===== config.mk =====
export PLATFORM = asap7
export DESIGN_NAME = glenn_sipo_rx
export DESIGN_NICKNAME = d
export VERILOG_FILES = /design/src/rtl/glenn_sipo_rx.sv
export SDC_FILE = /design/constraint.sdc
export NUM_CORES = 1
export LEC_CHECK = 0
export ABC_AREA = 1
export BUFFER_PORTS_ARGS = -buffer_cell BUFx2_ASAP7_75t_R
export CORE_MARGIN = 3
export CORE_UTILIZATION = 41
export CORNER = TC
export DETAILED_ROUTE_END_ITERATION = 8
export MAX_ROUTING_LAYER = M5
export SYNTH_ARGS = -nofsm -noshare
export SYNTH_HDL_FRONTEND = slang
export SYNTH_SLANG_ARGS = --single-unit

===== constraint.sdc =====
# times in ps, capacitances in fF
create_clock -name in_Clk -period 220 [get_ports in_Clk]
set_clock_uncertainty 20 [all_clocks]
set_input_delay 11 -clock in_Clk [delete_from_list [all_inputs] [get_ports in_Clk]]
set_output_delay 11 -clock in_Clk [all_outputs]
set_load 0.5 [all_outputs]

===== src/rtl/glenn_sipo_rx.sv =====
// Serial-in / parallel-out receiver: LSB-first bits are assembled into a byte and handed off through a one-entry holding register.
// Define GLENN_SIPO_PARITY_EN to add an even-parity bit after each byte and the out_ParityErr flag.
module glenn_sipo_rx (
   input  logic       in_Clk,
   input  logic       in_Rst_n,
   input  logic       in_Serial,
   input  logic       in_BitEn,
   input  logic       in_Start,
   input  logic       in_Ready,
   input  logic       in_ClrOvr,
   output logic [7:0] out_8bitData,
   output logic       out_Valid,
   output logic       out_Overrun,
`ifdef GLENN_SIPO_PARITY_EN
   output logic       out_ParityErr,
`endif
   output logic [1:0] fsm_state
);

   typedef enum logic [1:0] {IDLE = 2'd0, DATA = 2'd1, PAR = 2'd2} state_t;

   state_t     state;
   logic [2:0] count;
   logic [7:0] shreg;
   logic [7:0] shifted;
   logic       byte_done;
   logic [7:0] done_byte;
   logic       drop;
`ifdef GLENN_SIPO_PARITY_EN
   logic       done_perr;
`endif

   assign shifted   = {in_Serial, shreg[7:1]};
   assign fsm_state = state;

   // A frame completes on the edge that samples its last bit; a start pulse on that edge wins.
   always_comb begin
      byte_done = 1'b0;
      done_byte = shifted;
`ifdef GLENN_SIPO_PARITY_EN
      done_perr = 1'b0;
      if (!in_Start && in_BitEn && state == PAR) begin
         byte_done = 1'b1;
         done_byte = shreg;
         done_perr = ^{shreg, in_Serial};
      end
`else
      if (!in_Start && in_BitEn && state == DATA && count == 3'd7)
         byte_done = 1'b1;
`endif
   end

   // Handshake: the holding register is offered while out_Valid=1 and is taken on any rising edge where
   // in_Ready=1 too; a byte completing on that same edge refills it, and one completing while it is
   // full and not being taken is dropped and flagged in out_Overrun.
   assign drop = byte_done && out_Valid && !in_Ready;

   always_ff @(posedge in_Clk or negedge in_Rst_n) begin
      if (!in_Rst_n) begin
         state        <= IDLE;
         count        <= 3'd0;
         shreg        <= 8'h00;
         out_8bitData <= 8'h00;
         out_Valid    <= 1'b0;
         out_Overrun  <= 1'b0;
`ifdef GLENN_SIPO_PARITY_EN
         out_ParityErr <= 1'b0;
`endif
      end else begin
         if (in_Start) begin
            state <= DATA;
            count <= in_BitEn ? 3'd1 : 3'd0;
            shreg <= in_BitEn ? {in_Serial, 7'h00} : 8'h00;
         end else if (in_BitEn) begin
            case (state)
               DATA: begin
                  shreg <= shifted;
                  count <= count + 3'd1;
                  if (count == 3'd7) begin
`ifdef GLENN_SIPO_PARITY_EN
                     state <= PAR;
`else
                     state <= IDLE;
`endif
                  end
               end
               PAR:     state <= IDLE;
               default: state <= IDLE;
            endcase
         end

         if (byte_done && !drop) begin
            out_8bitData <= done_byte;
            out_Valid    <= 1'b1;
`ifdef GLENN_SIPO_PARITY_EN
            out_ParityErr <= done_perr;
`endif
         end else if (in_Ready) begin
            out_Valid <= 1'b0;
         end

         if (drop)
            out_Overrun <= 1'b1;
         else if (in_ClrOvr)
            out_Overrun <= 1'b0;
      end
   end

endmodule

==> flow_metrics.py, run 1 <==
metrics = {
    "place": {
        "pre_cts_ws_ps": -0.891,
        "gp_congestion": 0.511,
        "port_buffers": 17,
        "place.detailed.hpwl_um": 230,
        "dpl_cell_area_sq_um": 20.6,
        "dpl.cell_count": 192,
    },
    "sta": {
        "slew_viol_final": 0,
        "slew_headroom_pct": 71.7,
        "fin_crit_sh_pct": 101,
        "finalSetupViolations": 8,
        "timing.hold.ws_ps": 3.62,
        "worst_slack_ps": -1.43,
        "hold_viol_final": 0,
        "period_minus_slack_ps": 221,
        "tns_ps": -5.20,
        "fmax_ghz": 4.52,
        "rsz0062_at_grt": "true",
        "max_slew.worst_pin.slew_ps": 90.6,
    },
    "drt": {
        "drcViolationCount": 0,
        "via_per_inst": 4.89,
        "drt_iter0_drc": 23,
        "totalWireLength_um": 289,
        "wl_per_cell_um": 1.35,
        "drtPass1Iterations": 2,
        "via_count": 1046,
        "postRouteAntennaNets": 0,
    },
    "cells_and_area": {
        "syn2layout_area_growth_pct": 34.8,
        "finalInstanceArea_sq_um": 22.4,
        "fin_nets": 178,
        "n_antenna_cell": 0,
        "layout-drive-gt1-share_pct": 38.2,
        "regArea_sq_um": 7.96,
        "fin_util_pct": 59.6,
        "multi_input_area_sq_um": 7.26,
        "layout.cells.non_filler": 214,
        "nFillCells": 211,
    },
    "cts": {
        "path_clk_slew_ps": 39,
        "cts_max_path_buffers": 2,
        "cts_tree": "done",
        "root_buffer": "BUFx2",
        "numCtsBuffers": 3,
        "htreeDepth": 1,
        "cts.sinks": 21,
        "insertion_delay_ps": 49,
    },
    "power": {
        "power-per-cell-area_mw_per_mm2": 7790,
        "power_uw": 174,
        "ir_worst_vdd_mv": 2.49,
        "p_leak_nw": 15.8,
    },
    "critical_path": {
        "cp_slowest_stage_delay_ps": 79,
        "cp_slowest_cell": "DFFASRHQNx1",
        "worstPathArrival_ps": 234,
        "start_kind": "register",
        "worstPathCellList": "NOR2x1 -> NAND2x1 -> NOR2x2 -> NAND3x1 -> NAND2x2",
        "worstSetupPathType": "reg2reg",
        "required_ps": 233,
        "critPathMaxFanout": 8,
        "cp-end-kind": "register",
    },
    "floorplan": {
        "start_util_pct": 44.2,
        "die_w_um": 12.4,
        "die_y_um": 12.4,
        "core_area_sq_um": 37.5,
        "die-area_sq_um": 153,
        "rows": 22,
        "floorplan.io_pins": 19,
    },
    "status": {
        "failed_checks": "setup timing",
        "status": "finished, violations left",
    },
    "global_route": {
        "overflow": 0,
        "grt_max_degree": 22,
        "grt_pass1_vias": 984,
        "grt_first_pass_wirelength_um": 484,
        "globalRouteTotalUtil_pct": 3.23,
    },
    "run": {
        "max-cap-violations": 0,
    },
    "synthesis": {
        "synth.avg_cell_area_sq_um": 0.160,
        "ys_types": 20,
        "ys_seq_area_share_pct": 48.0,
        "syn_inst": 104,
        "syn_area_sq_um": 16.6,
        "ys_warn_count": 1,
        "synth-seq-cells": 21,
    },
    "worst_hold_path": {
        "hp-class": "in2reg",
    },
}
-- power by group --
part	leakage (nW)	switching [mW]	internal (mW)	total, mW
logic	12.1	0.0182	0.0137	0.0319
clock network	0.512	0.0355	0.0331	0.0686
registers	3.12	0.00242	0.0712	0.0736
total	15.8	0.0561	0.118	0.174
-- registers in the layout (all words and copies together) (netlist names) --
| name | count |
|---|---|
| out_8bitData | 8 |
| count | 3 |
| out_Overrun | 1 |
| fsm_state | 1 |
| shreg | 7 |
| out_Valid | 1 |
-- cells in the mapped netlist (all sizes together) --
library cell / count / area share [%]
BUF: 2 / 1.3
NOR3: 2 / 2.7
DFFASRHQN: 21 / 48
INV: 23 / 6.4
NAND2: 17 / 12
OAI21: 9 / 6.3
NAND3: 8 / 7.7
NOR2: 6 / 4.6
AO21: 3 / 1.6
TIELO: 1 / 0.26
TIEHI: 1 / 0.26
AND3: 1 / 0.53
AO22: 7 / 5.5
AOI21: 2 / 1.4
OAI22: 1 / 0.88
-- placed cells by master, fill, tap and decap left out, drive strengths merged, types with 2 or more instances in the layout --
| cell type | n |
|---|---|
| TIEHI | 21 |
| OAI21 | 9 |
| DFFASRHQN | 21 |
| NAND2 | 17 |
| AOI21 | 2 |
| NAND3 | 8 |
| NOR2 | 6 |
| NOR3 | 2 |
| INV | 23 |
| BUF | 48 |
| AO22 | 7 |
| AO21 | 3 |
-- critical path, delay by kind of cell, from the launching register on --
family,cells,cell delay (ps)
flip-flops,1,79
AND/OR/NAND/NOR,5,106
-- kinds of logic (layout without fill, tap and decap cells) --
family	count (synthesis)	in the layout	share of synthesized area, %
AO/OA/AOI/OAI	22	22	15.7
buffers and inverters	25	71	7.73
flip-flops	21	21	48.0
AND/OR/NAND/NOR	34	34	28.0
other	2	22	0.527
-- layout make-up --
cell class | count | share of cell area (%)
Multi-Input combinational cell | 56 | 32.5
Tie cell | 22 | 4.30
Clock buffer | 4 | 1.89
Inverter | 23 | 4.76
Timing Repair Buffer | 44 | 15.3
Tap cell | 44 | 5.74
Sequential cell | 21 | 35.6
-- worst paths after layout --
check | start | endpoint | slack, ps | cells past startpoint
setup reg to reg | count[0] | out_8bitData[3] | -1 | 5
hold / removal | in_BitEn | fsm_state[0] | 4 | 5
setup / recovery | count[0] | out_8bitData[3] | -1 | 5
min in group asynchronous | in_Rst_n | shreg[3] | 7 | 5
hold reg to reg | shreg[1] | out_8bitData[0] | 43 | 3
max in group asynchronous | in_Rst_n | count[0] | 142 | 5
-- layer usage --
| layer | up-vias | global-route usage, % | routed length (um) |
|---|---|---|---|
| M1 | 434 | - | - |
| M2 | 571 | 5.14 | 110 |
| M3 | 28 | 4.55 | 135 |
| M4 | 13 | 1.46 | 28 |
| M5 | 0 | 1.04 | 14 |
| M6 | 0 | - | 0 |
| M7 | - | - | 0 |
-- timing repair --
| item | 4_1_cts | 5_1_grt |
|---|---|---|
| resized for setup | 0 | 0 |
| setup buffers | 0 | 1 |
| pin swaps | 9 | 2 |
| hold buffers | 17 | 0 |
| hold endpoints to repair | 36 | 0 |
| setup endpoints to repair | 8 | 9 |
(Power assumes the default switching activity.)
==> run 2: changes to the inputs <==
ABC_AREA = unset   (was 1)
==> run 2 against run 1 <==
The run still ends with setup timing unresolved. Global-route usage is 0.37 points higher. Core utilization grew 0.27 points. Critical path depth down 1. Combinational power up 26%. First-iteration DRC count is 17% higher. Synthesized cell count unchanged. Largest cell class unchanged. Cell area is 8.2% lower. Via count increased by 13%. Register-to-register slack barely moved. Clock power shrank 22%. Count of clock-buffer cells in the layout unchanged. Wire length increased by 15%.
==> flow_metrics.py, run 2 <==
metrics = {
    "cts": {
        "htreeDepth": 1,
        "insertion_delay_ps": 47,
        "path_clk_slew_ps": 37,
        "cts.sinks": 21,
        "cts_max_path_buffers": 2,
        "numCtsBuffers": 3,
        "root_buffer": "BUFx2",
        "cts_tree": "done",
    },
    "synthesis": {
        "netlist_top_cells_area": "DFFASRHQNx1 52%, OR5x1 6.9%, INVx1 6.6%",
        "ys_types": 23,
        "async_reset_ff_share_pct": 100,
        "synth_commonest_cells": "23 x INVx1, 21 x DFFASRHQNx1, 9 x OA21x2, 9 x OR5x1, 8 x AO21x1",
        "synth_top_cell_area_share_pct": 52.3,
        "syn_area_sq_um": 15.2,
        "syn_inst": 104,
        "ys_seq_area_share_pct": 52.3,
        "synth_top_area_cell": "DFFASRHQNx1",
        "synth.most_common_cell": "INVx1",
        "synth_ff_type": "DFFASRHQNx1",
        "ys_warn_count": 1,
        "synth-seq-cells": 21,
        "synth.avg_cell_area_sq_um": 0.146,
    },
    "worst_hold_path": {
        "hp-class": "in2reg",
        "hold_path_end": "count[2]",
        "whs_path_depth": 4,
        "worstHoldStart": "in_BitEn",
    },
    "power": {
        "seq_power_share_pct": 46.8,
        "switching_power_uw": 58.1,
        "power-per-cell-area_mw_per_mm2": 8560,
        "power_uw": 176,
        "ir_worst_vdd_mv": 2.52,
        "switching_share_pct": 33.1,
        "pwr-share-clk_pct": 30.3,
        "combinationalPowerShare_pct": 22.9,
        "internal-power_uw": 118,
        "p_leak_nw": 14.5,
    },
    "global_route": {
        "grt_pass1_vias": 1119,
        "grt_max_degree": 22,
        "grt_first_pass_wirelength_um": 535,
        "overflow": 0,
        "globalRouteTotalUtil_pct": 3.60,
    },
    "cells_and_area": {
        "finalInstanceArea_sq_um": 20.5,
        "regMostFlops": "out_8bitData",
        "fin_nets": 174,
        "mostFrequentLayoutCells": "39 x BUFx2, 23 x INVx1, 21 x DFFASRHQNx1, 21 x TIEHIx1",
        "layout-drive-gt1-share_pct": 41.0,
        "top_regs": "out_8bitData x8, shreg x7, count x3",
        "syn2layout_area_growth_pct": 34.9,
        "mostFrequentLayoutCell": "BUFx2",
        "largest_reg_flops": 8,
        "n_antenna_cell": 0,
        "fin_util_pct": 59.9,
    },
    "critical_path": {
        "ff2ff_setup_slack_ps": -1,
        "worstSetupPathType": "reg2reg",
        "timing.rr.end": "out_8bitData[4]",
        "required_ps": 232,
        "cp_slowest_stage_delay_ps": 68,
        "cp-end-kind": "register",
        "worstPathCellList": "BUFx3 -> NOR2x1 -> AND4x2 -> OA21x2",
        "r2r_start": "fsm_state[0]",
        "rr_worst_depth": 4,
        "cp_slowest_cell": "DFFASRHQNx1",
        "start_kind": "register",
        "critPathMaxFanout": 8,
        "worstPathArrival_ps": 234,
    },
    "drt": {
        "postRouteAntennaNets": 0,
        "via_per_inst": 5.70,
        "drcViolationCount": 0,
        "drtPass1Iterations": 3,
        "via_count": 1185,
        "wl_per_cell_um": 1.60,
        "totalWireLength_um": 333,
        "drt_iter0_drc": 27,
    },
    "sta": {
        "slew_headroom_pct": 70.8,
        "finalSetupViolations": 5,
        "period_minus_slack_ps": 221,
        "timing.hold.ws_ps": 1.20,
        "hold_viol_final": 0,
        "tns_ps": -2.06,
        "fmax_ghz": 4.52,
        "fin_crit_sh_pct": 101,
        "max_slew.worst_pin.slew_ps": 93.4,
        "rsz0062_at_grt": "true",
        "worst_slack_ps": -1.19,
        "slew_viol_final": 0,
    },
    "run": {
        "max-cap-violations": 0,
    },
    "floorplan": {
        "die-area_sq_um": 146,
        "core_area_sq_um": 34.3,
        "rows": 21,
        "die_w_um": 12.1,
        "start_util_pct": 44.4,
        "die_y_um": 12.1,
        "floorplan.io_pins": 19,
    },
    "place": {
        "place.detailed.hpwl_um": 244,
        "gp_congestion": 0.502,
        "port_buffers": 17,
        "dpl_cell_area_sq_um": 18.6,
    },
    "status": {
        "failed_checks": "setup timing",
        "status": "finished, violations left",
    },
}
run 2: cell count changes in the layout (fill, tap and decap cells not counted), sizes merged, moves of 3 or more:
| cell | previous run | this run |
|---|---|---|
| OR5 | 0 | 9 |
| AO22 | 7 | 0 |
| NAND2 | 17 | 3 |
| NAND3 | 8 | 0 |
| AO21 | 3 | 8 |
| OA211 | 0 | 6 |
| OAI21 | 9 | 0 |
| OR3 | 0 | 3 |
| OA21 | 0 | 9 |
| NOR2 | 6 | 3 |
run 2: final cells by class:
class,count,area [sq um]
tie,22,0.962
fill,191,13.8
tap,42,1.22
sequential,21,7.96
multi-input combinational,53,5.83
clock buffer,4,0.292
timing repair buffer,43,3.25
inverter,23,1.01
run 2: metal layers:
metal | wire length (um) | global-route usage [%]
M7 | 0 | -
M6 | 0 | -
M5 | 21 | 1.23
M4 | 28 | 1.02
M3 | 162 | 5.51
M2 | 120 | 5.69
run 2: worst max-delay path by stage:
stage / from / endpoint / cells after the start
2_1_floorplan: count[1] / out_Overrun / 3
3_3_place_gp: count[2] / out_Overrun / 3
3_5_place_dp: count[2] / out_Overrun / 3
4_1_cts: fsm_state[0] / out_8bitData[5] / 4
5_1_grt: fsm_state[0] / fsm_state[0] / 3
6_report: fsm_state[0] / out_8bitData[4] / 4
run 2: power groups by stage:
stage / clock (mW) / combinational, mW / sequential (mW)
3_5_place_dp: 0 / 0.0341 / 0.0847
4_1_cts: 0.0540 / 0.0399 / 0.0819
3_3_place_gp: 0 / 0.0338 / 0.0846
5_1_grt: 0.0566 / 0.0432 / 0.0826
6_report: 0.0532 / 0.0402 / 0.0823
2_1_floorplan: 0 / 0.0245 / 0.0844
run 2: stage by stage:
step	instances	setup slack, ps
floorplan	124	-5.27
global placement	183	-0.313
detailed placement	183	-3.57
CTS	207	0.885
global route	208	-6.68
finish	208	-1.19
run 2: timing repair:
action                                  in CTS  in global routing
endpoints found under the hold margin       34                  0
setup buffers                                2                  0
gates resized for setup                      1                  1
endpoints found under the setup margin      18                  9
gates cloned                                 0                  1
pin swaps                                    0                  1
hold buffers                                18                  0
run 2: critical path: cells and delay by family (launching register included):
family / cells / cell delay [ps]
buffers and inverters: 1 / 28
AND/OR/NAND/NOR: 2 / 61
AO/OA/AOI/OAI: 1 / 28
flip-flops: 1 / 68
run 2: cells by family after synthesis:
group | count (synthesis) | share of synthesized area (%)
buffers and inverters | 29 | 10.1
AO/OA/AOI/OAI | 28 | 20.8
AND/OR/NAND/NOR | 24 | 16.3
flip-flops | 21 | 52.3
other | 2 | 0.575
